`src/rtl/load_store_unit_if.sv`:
```
// Request/response handshake plus memory pins shared by the load/store unit
// and its environment (pipeline on the request side, word array on the memory side).
interface load_store_unit_if;
    logic        req_valid;
    logic        req_ready;
    logic        req_write;
    logic [1:0]  req_size;
    logic        req_unsigned;
    logic [31:0] req_addr;
    logic [31:0] req_wdata;

    logic        resp_valid;
    logic [31:0] resp_rdata;
    logic        resp_fault;

    logic [31:0] mem_address;
    logic [31:0] mem_data_in;
    logic        mem_read_write;
    logic        mem_enable;
    logic [31:0] mem_data_out;

    // View taken by the load/store unit itself.
    modport slave (
        input  req_valid, req_write, req_size, req_unsigned, req_addr, req_wdata,
        input  mem_data_out,
        output req_ready, resp_valid, resp_rdata, resp_fault,
        output mem_address, mem_data_in, mem_read_write, mem_enable
    );

    // View taken by the pipeline and memory that surround the unit.
    modport master (
        output req_valid, req_write, req_size, req_unsigned, req_addr, req_wdata,
        output mem_data_out,
        input  req_ready, resp_valid, resp_rdata, resp_fault,
        input  mem_address, mem_data_in, mem_read_write, mem_enable
    );
endinterface

```
`src/rtl/load_store_unit.sv`:
```
// Load/store unit: one request at a time, alignment and range checks,
// big-endian lane selection, and read-modify-write for byte/halfword stores.
module load_store_unit #(
    parameter logic [31:0] MEM_START = 32'h8002_0000,
    parameter int unsigned MEM_WORDS = 262144
) (
    input  logic              clock,
    input  logic              reset,
    load_store_unit_if.slave  bus
);

    typedef enum logic [1:0] {
        IDLE  = 2'd0,
        READ  = 2'd1,
        WRITE = 2'd2,
        RESP  = 2'd3
    } state_t;

    localparam logic [1:0] SIZE_BYTE = 2'b00;
    localparam logic [1:0] SIZE_HALF = 2'b01;
    localparam logic [1:0] SIZE_WORD = 2'b10;
    localparam logic [1:0] SIZE_BAD  = 2'b11;

    // Range bounds in 33 bits so the upper limit cannot wrap past 2^32.
    localparam logic [32:0] RANGE_LO = {1'b0, MEM_START};
    localparam logic [32:0] RANGE_HI = RANGE_LO + (33'(MEM_WORDS) << 2);

    state_t      state;
    state_t      state_next;

    logic        accept;
    logic        req_fault;
    logic [32:0] addr_ext;

    // Request fields captured at the accept edge.
    logic        lat_write;
    logic [1:0]  lat_size;
    logic        lat_unsigned;
    logic [31:0] lat_addr;
    logic [31:0] lat_wdata;
    logic [31:0] write_word;

    logic [4:0]  lane_shift;
    logic [31:0] lane_mask;
    logic [31:0] lane_value;
    logic [31:0] load_ext;
    logic [31:0] merged_word;

    logic        mem_enable_raw;
    logic        mem_read_write_int;
    logic [31:0] mem_address_int;
    logic [31:0] mem_data_in_int;

    logic [31:0] resp_rdata_q;
    logic        resp_fault_q;

    assign accept = bus.req_valid && bus.req_ready;

    // Fault classification of the incoming request, evaluated for the accept edge.
    always_comb begin
        // NOTE: every signal written here gets a default first, so no path can infer a latch.
        req_fault = 1'b0;
        addr_ext  = {1'b0, bus.req_addr};
        case (bus.req_size)
            SIZE_HALF: req_fault = bus.req_addr[0];
            SIZE_WORD: req_fault = |bus.req_addr[1:0];
            SIZE_BAD:  req_fault = 1'b1;
            default:   req_fault = 1'b0;
        endcase
        if (addr_ext < RANGE_LO || addr_ext >= RANGE_HI) begin
            req_fault = 1'b1;
        end
    end

    // Big-endian lane select: offset 0 is the most significant byte.
    always_comb begin
        lane_shift  = 5'd0;
        lane_mask   = 32'hFFFF_FFFF;
        load_ext    = 32'h0;
        case (lat_size)
            SIZE_BYTE: begin
                lane_shift = {~lat_addr[1:0], 3'b000};
                lane_mask  = 32'h0000_00FF << lane_shift;
            end
            SIZE_HALF: begin
                lane_shift = {~lat_addr[1], 4'b0000};
                lane_mask  = 32'h0000_FFFF << lane_shift;
            end
            default: begin
                lane_shift = 5'd0;
                lane_mask  = 32'hFFFF_FFFF;
            end
        endcase

        lane_value = (bus.mem_data_out & lane_mask) >> lane_shift;

        case (lat_size)
            SIZE_BYTE: load_ext = lat_unsigned ? {24'h0, lane_value[7:0]}
                                               : {{24{lane_value[7]}}, lane_value[7:0]};
            SIZE_HALF: load_ext = lat_unsigned ? {16'h0, lane_value[15:0]}
                                               : {{16{lane_value[15]}}, lane_value[15:0]};
            default:   load_ext = lane_value;
        endcase

        merged_word = (bus.mem_data_out & ~lane_mask) | ((lat_wdata << lane_shift) & lane_mask);
    end

    // State register.
    always_ff @(posedge clock) begin
        // NOTE: sequential state uses non-blocking assignments so every flop samples pre-edge values.
        if (reset) begin
            state <= IDLE;
        end else begin
            state <= state_next;
        end
    end

    // Next-state decode and memory pin drive.
    always_comb begin
        state_next         = state;
        mem_enable_raw     = 1'b0;
        mem_read_write_int = 1'b1;
        mem_address_int    = 32'h0;
        mem_data_in_int    = 32'h0;
        case (state)
            IDLE: begin
                if (accept) begin
                    if (req_fault) begin
                        state_next = RESP;
                    end else if (bus.req_write && bus.req_size == SIZE_WORD) begin
                        state_next = WRITE;
                    end else begin
                        state_next = READ;
                    end
                end
            end
            READ: begin
                mem_enable_raw  = 1'b1;
                mem_address_int = {lat_addr[31:2], 2'b00};
                state_next      = lat_write ? WRITE : RESP;
            end
            WRITE: begin
                mem_enable_raw     = 1'b1;
                mem_read_write_int = 1'b0;
                mem_address_int    = {lat_addr[31:2], 2'b00};
                mem_data_in_int    = write_word;
                state_next         = RESP;
            end
            RESP: begin
                state_next = IDLE;
            end
            default: begin
                state_next = IDLE;
            end
        endcase
    end

    // Request capture and store-data assembly; pure datapath, qualified by the FSM.
    always_ff @(posedge clock) begin
        // NOTE: these registers are never read before being loaded, so they carry no reset.
        if (accept) begin
            lat_write    <= bus.req_write;
            lat_size     <= bus.req_size;
            lat_unsigned <= bus.req_unsigned;
            lat_addr     <= bus.req_addr;
            lat_wdata    <= bus.req_wdata;
            write_word   <= bus.req_wdata;
        end else if (state == READ && lat_write) begin
            write_word <= merged_word;
        end
    end

    // Response registers, updated only on the transition into RESP.
    always_ff @(posedge clock) begin
        if (reset) begin
            resp_rdata_q <= 32'h0;
            resp_fault_q <= 1'b0;
        end else begin
            if (accept && req_fault) begin
                resp_rdata_q <= 32'h0;
                resp_fault_q <= 1'b1;
            end else if (state == READ && !lat_write) begin
                resp_rdata_q <= load_ext;
                resp_fault_q <= 1'b0;
            end else if (state == WRITE) begin
                resp_rdata_q <= 32'h0;
                resp_fault_q <= 1'b0;
            end
        end
    end

    // Reset gates the enable directly so a write in flight never reaches the array.
    assign bus.mem_enable     = mem_enable_raw && !reset;
    assign bus.mem_read_write = mem_read_write_int;
    assign bus.mem_address    = mem_address_int;
    assign bus.mem_data_in    = mem_data_in_int;

    assign bus.req_ready  = (state == IDLE) && !reset;
    assign bus.resp_valid = (state == RESP);
    assign bus.resp_rdata = resp_rdata_q;
    assign bus.resp_fault = resp_fault_q;

endmodule

```
`src/flat_wrapper.sv`:
```
// flat-port wrapper written by rule: the top's interface ports become plain ports
module load_store_unit_flat 
#(
    parameter logic [31:0] MEM_START = 32'h8002_0000,
    parameter int unsigned MEM_WORDS = 262144
)
  (clock, reset, bus_req_valid, bus_req_write, bus_req_size, bus_req_unsigned, bus_req_addr, bus_req_wdata, bus_mem_data_out, bus_req_ready, bus_resp_valid, bus_resp_rdata, bus_resp_fault, bus_mem_address, bus_mem_data_in, bus_mem_read_write, bus_mem_enable);
  load_store_unit_if bus_i ();
  input  logic clock;
  input  logic reset;
  input wire logic [$bits(bus_i.req_valid)-1:0] bus_req_valid;
  input wire logic [$bits(bus_i.req_write)-1:0] bus_req_write;
  input wire logic [$bits(bus_i.req_size)-1:0] bus_req_size;
  input wire logic [$bits(bus_i.req_unsigned)-1:0] bus_req_unsigned;
  input wire logic [$bits(bus_i.req_addr)-1:0] bus_req_addr;
  input wire logic [$bits(bus_i.req_wdata)-1:0] bus_req_wdata;
  input wire logic [$bits(bus_i.mem_data_out)-1:0] bus_mem_data_out;
  output wire logic [$bits(bus_i.req_ready)-1:0] bus_req_ready;
  output wire logic [$bits(bus_i.resp_valid)-1:0] bus_resp_valid;
  output wire logic [$bits(bus_i.resp_rdata)-1:0] bus_resp_rdata;
  output wire logic [$bits(bus_i.resp_fault)-1:0] bus_resp_fault;
  output wire logic [$bits(bus_i.mem_address)-1:0] bus_mem_address;
  output wire logic [$bits(bus_i.mem_data_in)-1:0] bus_mem_data_in;
  output wire logic [$bits(bus_i.mem_read_write)-1:0] bus_mem_read_write;
  output wire logic [$bits(bus_i.mem_enable)-1:0] bus_mem_enable;
  assign bus_i.req_valid = bus_req_valid;
  assign bus_i.req_write = bus_req_write;
  assign bus_i.req_size = bus_req_size;
  assign bus_i.req_unsigned = bus_req_unsigned;
  assign bus_i.req_addr = bus_req_addr;
  assign bus_i.req_wdata = bus_req_wdata;
  assign bus_i.mem_data_out = bus_mem_data_out;
  assign bus_req_ready = bus_i.req_ready;
  assign bus_resp_valid = bus_i.resp_valid;
  assign bus_resp_rdata = bus_i.resp_rdata;
  assign bus_resp_fault = bus_i.resp_fault;
  assign bus_mem_address = bus_i.mem_address;
  assign bus_mem_data_in = bus_i.mem_data_in;
  assign bus_mem_read_write = bus_i.mem_read_write;
  assign bus_mem_enable = bus_i.mem_enable;
  load_store_unit #(.MEM_START(MEM_START), .MEM_WORDS(MEM_WORDS)) u_core (.clock(clock), .reset(reset), .bus(bus_i));
endmodule
```
`config.mk`:
```
export PLATFORM = ihp-sg13g2
export DESIGN_NAME = load_store_unit_flat
export DESIGN_NICKNAME = d
export VERILOG_FILES = /design/src/rtl/load_store_unit_if.sv /design/src/rtl/load_store_unit.sv /design/src/flat_wrapper.sv
export SDC_FILE = /design/constraint.sdc
export NUM_CORES = 1
export LEC_CHECK = 0
export BUFFER_PORTS_ARGS = -buffer_cell sg13g2_buf_2
export CORE_ASPECT_RATIO = 0.75
export CORE_MARGIN = 20
export CORE_UTILIZATION = 59
export CTS_CLUSTER_SIZE = 6
export DETAILED_ROUTE_END_ITERATION = 10
export PLACE_DENSITY = 0.94
export SETUP_SLACK_MARGIN = 0.3
export SYNTH_ARGS = -nofsm -noshare
export SYNTH_HDL_FRONTEND = slang
export SYNTH_SLANG_ARGS = --single-unit
```
`constraint.sdc`:
```
create_clock -name clock -period 2.7 [get_ports clock]
set_input_delay 0.54 -clock clock [delete_from_list [all_inputs] [get_ports clock]]
set_output_delay 0.54 -clock clock [all_outputs]
set_load 0.01 [all_outputs]
```
# --- Yosys cells after proc, flatten, opt, wreduce, memory -nomap -nowiden ---
# Index checks and enable logic that the tools add are counted.
op_classes:
  shifts: 4
  bitwise: 7
  n_lt_le_gt_ge: 2
  n_eq_ne: 8
  n_mux: 23
  reduce_logical: 18
ops:
  columns: ["op", "count"]
  rows:
  - ["32-bit two-way mux", 8]
  - ["32-bit case mux with 2 select lines", 2]
  - ["32-bit bitwise AND", 3]
  - ["32-bit >= comparator (second input constant)", 1]
  - ["32-bit less-than comparator (second input constant)", 1]
  - ["32-bit inverter", 1]
  - ["32-bit OR", 1]
  - ["16-bit by 5-bit << shifter with 32-bit output (first input constant)", 1]
  - ["32-bit by 5-bit << shifter with 32-bit output", 1]
  - ["8-bit by 5-bit << shifter with 32-bit output (first input constant)", 1]
  - ["32-bit by 5-bit >> shifter with 32-bit output", 1]
  - ["5-bit case mux with 2 select lines", 1]
  - ["2-bit == test (second input constant)", 4]
  - ["2-bit case mux with 4 select lines", 1]
  - ["1-bit logical AND", 7]
  - ["1-bit two-way mux", 7]
  - ["2-bit by 1-bit == test with 1-bit output (second input constant)", 3]
  - ["2-bit two-way mux", 3]
  - ["2-bit OR reduction", 3]
  - ["2-bit logical NOT", 2]
  - ["2-bit nonzero test", 2]
  - ["1-bit case mux with 3 select lines", 1]
  - ["3-bit nonzero test", 1]
  - ["1-bit logical NOT", 2]
  - ["other kinds (4)", 4]
word_totals:
  output_inout_bits: 101
  elab_cells: 71
  input_bits: 103
  regBits: 135

# --- Depth between registers and ports, before layout ---
depth:
  word_depth: 8
  ltp_mapped: 9
  ltp_nobuf: 5

# --- Worst setup path after synthesis ---
# Ideal clock, no wire load.
synth_timing:
  path_kind: "input to register"
  from: "in bus_req_addr[18]"
  to: "reg u_core.resp_rdata_q[10] (netlist: u_core.bus.resp_rdata[10])"
  t_arrival_ns: 1.229
  required_time_ns: 2.561
  stages: 7
  n_path_buf: 2
  slack_ns: 1.332
  setup_ns: 0.139
  path_cell_list: "nor3_1 xnor2_1 and4_1 o21ai_1 buf_4 buf_8 a221oi_1"
synth_via:
  elab_chain_len: 5
  word_cells_on_any_way: 6
  cone_classes: "2 x order compare; 1 x mux; 3 x reduce/logical"
synth_lines:
  columns: ["item", "line_no", "text"]
  rows:
  - ["start, declared", "flat_wrapper.sv:15", "input wire logic [$bits(bus_i.req_addr)-1:0] bus_req_addr;"]
  - ["32-bit less-than comparator / 32-bit >= comparator (equally long branches)", "load_store_unit.sv:70", "if (addr_ext < RANGE_LO || addr_ext >= RANGE_HI) begin"]
  - ["1-bit logical OR (*)", "load_store_unit.sv:70", null]
  - ["1-bit two-way mux (*)", "load_store_unit.sv:70", null]
  - ["1-bit logical AND (*)", "load_store_unit.sv:179", "if (accept && req_fault) begin"]
  - ["2-bit OR reduction (no line) (*)", null, null]
  - ["end signal, assigned", "load_store_unit.sv:183", "resp_rdata_q <= load_ext;"]
  - ["end, declared", "load_store_unit.sv:54", "logic [31:0] resp_rdata_q;"]
# Mark *: on every way between the ends. The rest lies on a longest branch, timed or not.
# A chain may end at the register's enable or synchronous reset.

# --- Worst setup path after layout ---
layout_timing:
  from: "reg u_core.state[1]"
  to: "out bus_mem_address[6]"
layout_via:
  elab_chain_len: 3
  word_cells_on_any_way: 4
  cone_classes: "2 x eq/ne; 1 x mux; 1 x reduce/logical"
layout_lines:
  columns: ["item", "line_no", "text"]
  rows:
  - ["start, declared", "load_store_unit.sv:28", "state_t state;"]
  - ["start signal, assigned", "load_store_unit.sv:114", "state <= state_next;"]
  - ["2-bit == test / 2-bit by 1-bit == test with 1-bit output (equally long branches)", "load_store_unit.sv:125", "case (state)"]
  - ["2-bit OR reduction (no line) (*)", null, null]
  - ["32-bit two-way mux (*)", "load_store_unit.sv:125", null]
  - ["end, declared", "flat_wrapper.sv:22", "output wire logic [$bits(bus_i.mem_address)-1:0] bus_mem_address;"]
# Marked as above.

==> results.json <==
{
  "initial_core_util_pct": 60.54,
  "h-tree-depth": 5,
  "clock_power_share_pct": 32.4,
  "final_common_cell": "buf_2",
  "postRouteAntennaNets": 0,
  "wl_metal3_um": 15800,
  "cts_setup_buffers": 0,
  "area.sequential_sq_um": 6613,
  "critPathCaptureType": "primary output",
  "rsz0062_at_grt": "false",
  "fin_crit_sh_pct": 85.38,
  "grt_max_degree": 17,
  "ys.flop_type": "dfrbpq_1",
  "drv_cap": 0,
  "start_kind": "flop",
  "clk_pin_slew_ps": 30,
  "cp_common_cell": "buf_1",
  "area_growth_syn_to_layout_pct": 30.39,
  "dieArea_sq_um": 36990,
  "status": "complete, but fails checks",
  "routedLengthmetal2_um": 17800,
  "finalSetupViolCount": 0,
  "final_hold_viol_count": 0,
  "final_cell_mix": "buf_2 (202), dfrbpq_1 (135), tiehi (135)",
  "p_seq_share_pct": 47.6,
  "relSlewSlack_pct": 77.89,
  "overflow": 0,
  "slowest_stage": "nor2b_1",
  "grt_pass1_wl_um": 55330,
  "pre_cts_ws_ps": 732.4,
  "nFillCells": 855,
  "wl_um": 37190,
  "violations": "fanout limit",
  "intPower_w": 0.005904,
  "fin_tns_setup_ps": 0,
  "synthCells": 808,
  "hpwl_um": 28610,
  "r2r_setup_slack_ps": 860,
  "cts_resized": 0,
  "synthesis.area_sq_um": 13630,
  "critPathLaunch": "u_core.state[1]",
  "required_ps": 2160,
  "clockBufferDepth": 3,
  "cts_buffers": 49,
  "drt_pass1_iterations": 5,
  "skew_ps": 8.158,
  "crit_chain": "nor2b_1, or2_1, buf_1, buf_1, and2_1, buf_2",
  "layout-drive-gt1-share_pct": 22.34,
  "wl_metal4_um": 3352,
  "ys_ff_latch": 135,
  "ioPinCount": 204,
  "peakVddDrop_v": 0.008027,
  "final_cell_area_sq_um": 17770,
  "p_leak_nw": 444.9,
  "reg2reg_depth": 9,
  "fp.dieW_um": 215.5,
  "wl_per_cell_um": 30.66,
  "criticalPathCategory": "reg -> out",
  "swShare_pct": 23.85,
  "yosysUniqueCellTypes": 35,
  "place.gp.congestion": 0.5625,
  "drtIter0Drc": 712,
  "vias": 7568,
  "nNetsFinal": 1311,
  "hold_ws_ps": 293.0,
  "setup_ws_ps": 394.8,
  "die_y_um": 171.6,
  "cp-endpoint": "bus_mem_address[6]",
  "hold_path_class": "reg -> reg",
  "p_switching_w": 0.001849,
  "fin_cells": 1213,
  "port_buffers": 201,
  "dp.cells": 1157,
  "cts_tree": "built",
  "drc_errors": 0,
  "worstReg2RegStart": "u_core.state[1]",
  "ys_warn_count": 1,
  "antenna_found_initial": 0,
  "pwr-share-comb_pct": 20.1,
  "hold_buffers": 0,
  "n_antenna_cell": 0,
  "avgViaCountPerCell": 6.239,
  "grt_pass1_vias": 7546,
  "worstSkewPairLatency_ps": 370,
  "track_usage_pct": 13.31,
  "place_area_sq_um": 16230,
  "multi_input_area_sq_um": 5893,
  "coreArea_sq_um": 22520,
  "cts-root-buf": "buf_8",
  "cp.arrival_ps": 1770,
  "min_period_ps": 2305,
  "maxSlewViolCount": 0,
  "n_tap_cell": 0,
  "max_freq_mhz": 433.8,
  "crit_path_max_fanout": 7,
  "power_density_nw_per_um2": 436.2,
  "cts.sinks": 135,
  "worstReg2RegEnd": "u_core.write_word[18]",
  "drv_fanout": 1,
  "synth-seq-area-share_pct": 48.52,
  "tightest_slew_ps": 554.3,
  "row_count": 34,
  "avgSynthCellArea_sq_um": 16.87,
  "max_stage_delay_ps": 380
}
-- worst min path at each step --
stage / depth (start not counted) / from / slack [ps] / endpoint
final: 2 / u_core.lat_addr[31] / 290 / u_core.lat_addr[31]
after global routing: 2 / u_core.lat_addr[31] / 320 / u_core.lat_addr[31]
after CTS: 2 / u_core.lat_addr[31] / 300 / u_core.lat_addr[31]
after detailed placement: 2 / u_core.lat_wdata[27] / 300 / u_core.lat_wdata[27]
after global placement: 2 / u_core.lat_addr[31] / 270 / u_core.lat_addr[31]
after floorplan: 2 / u_core.lat_addr[31] / 260 / u_core.lat_addr[31]
-- registers in the layout, indices dropped and copies added (netlist names) --
name and flops:
u_core.bus.resp_fault 1, u_core.bus.resp_rdata 32, u_core.lat_addr 32, u_core.lat_size 2, u_core.lat_unsigned 1, u_core.lat_wdata 32, u_core.lat_write 1, u_core.state 2
u_core.write_word 32
-- metrics by stage --
step | util, % | power (W)
floorplan | - | 0.004681
global placement | 72.02 | 0.005096
detailed placement | 72.09 | 0.005179
CTS | 78.94 | 0.007712
global route | 78.94 | 0.008011
finish | 78.94 | 0.007754
-- area by class of cell --
type | instances | area share, %
inverter | 51 | 1.582
sequential | 135 | 37.21
multi-input combinational | 547 | 33.16
timing repair buffer | 287 | 13.78
clock buffer | 49 | 8.463
clock inverter | 7 | 0.2144
tie | 137 | 5.594
-- critical path, delay by kind of cell (launching register included) --
kind          cells  cell delay [ps]
flops             1              190
simple gates      3              740
buf+inv           3              470
-- cells by family (layout without fill, tap and decap cells) --
group	after synthesis	after routing	share of synthesized area [%]
other	2	137	0.1065
XOR/XNOR	1	1	0.1065
multiplexers	65	65	9.678
AND/OR/NAND/NOR	254	254	16.64
flip-flops	135	135	48.52
buffers and inverters	124	394	8.147
AO/OA/AOI/OAI	227	227	16.80
-- cells in the mapped netlist (3+ instances only) --
library cell / number / share of area (%)
dfrbpq_1: 135 / 49
a21oi_1: 80 / 5.3
o21ai_1: 77 / 5.1
and2_1: 74 / 4.9
mux2_1: 58 / 7.7
nand2_1: 57 / 3.0
inv_1: 49 / 2.0
a22oi_1: 41 / 3.3
nand3_1: 28 / 1.9
buf_1: 27 / 1.4
buf_2: 27 / 1.8
nand2b_1: 25 / 1.7
a221oi_1: 18 / 1.9
nor2_1: 16 / 0.85
a21oi_2: 11 / 1.2
nor2b_1: 11 / 0.73
buf_4: 9 / 0.96
buf_8: 9 / 1.6
nor3_1: 9 / 0.60
or2_1: 9 / 0.60
mux4_1: 7 / 2.0
and3_1: 4 / 0.37
nand4_1: 4 / 0.32
or4_1: 4 / 0.43
nor3_2: 3 / 0.36
nor4_1: 3 / 0.24
-- layer usage --
metal	up-vias	part of all wire (%)	global-route usage, %
Metal4	27	9.0	1.474
Metal2	3454	48	32.61
Metal1	3585	-	-
Metal3	502	42	20.68
Metal5	-	0.64	0
-- power by group through the flow --
| stage | logic [W] | clock network, W | registers [W] |
|---|---|---|---|
| floorplan | 0.00108 | 0 | 0.00360 |
| global placement | 0.00143 | 0 | 0.00367 |
| detailed placement | 0.00149 | 0 | 0.00369 |
| CTS | 0.00152 | 0.00251 | 0.00368 |
| global route | 0.00168 | 0.00261 | 0.00372 |
| finish | 0.00156 | 0.00251 | 0.00369 |
No activity file was read; power rests on OpenSTA's default activity.
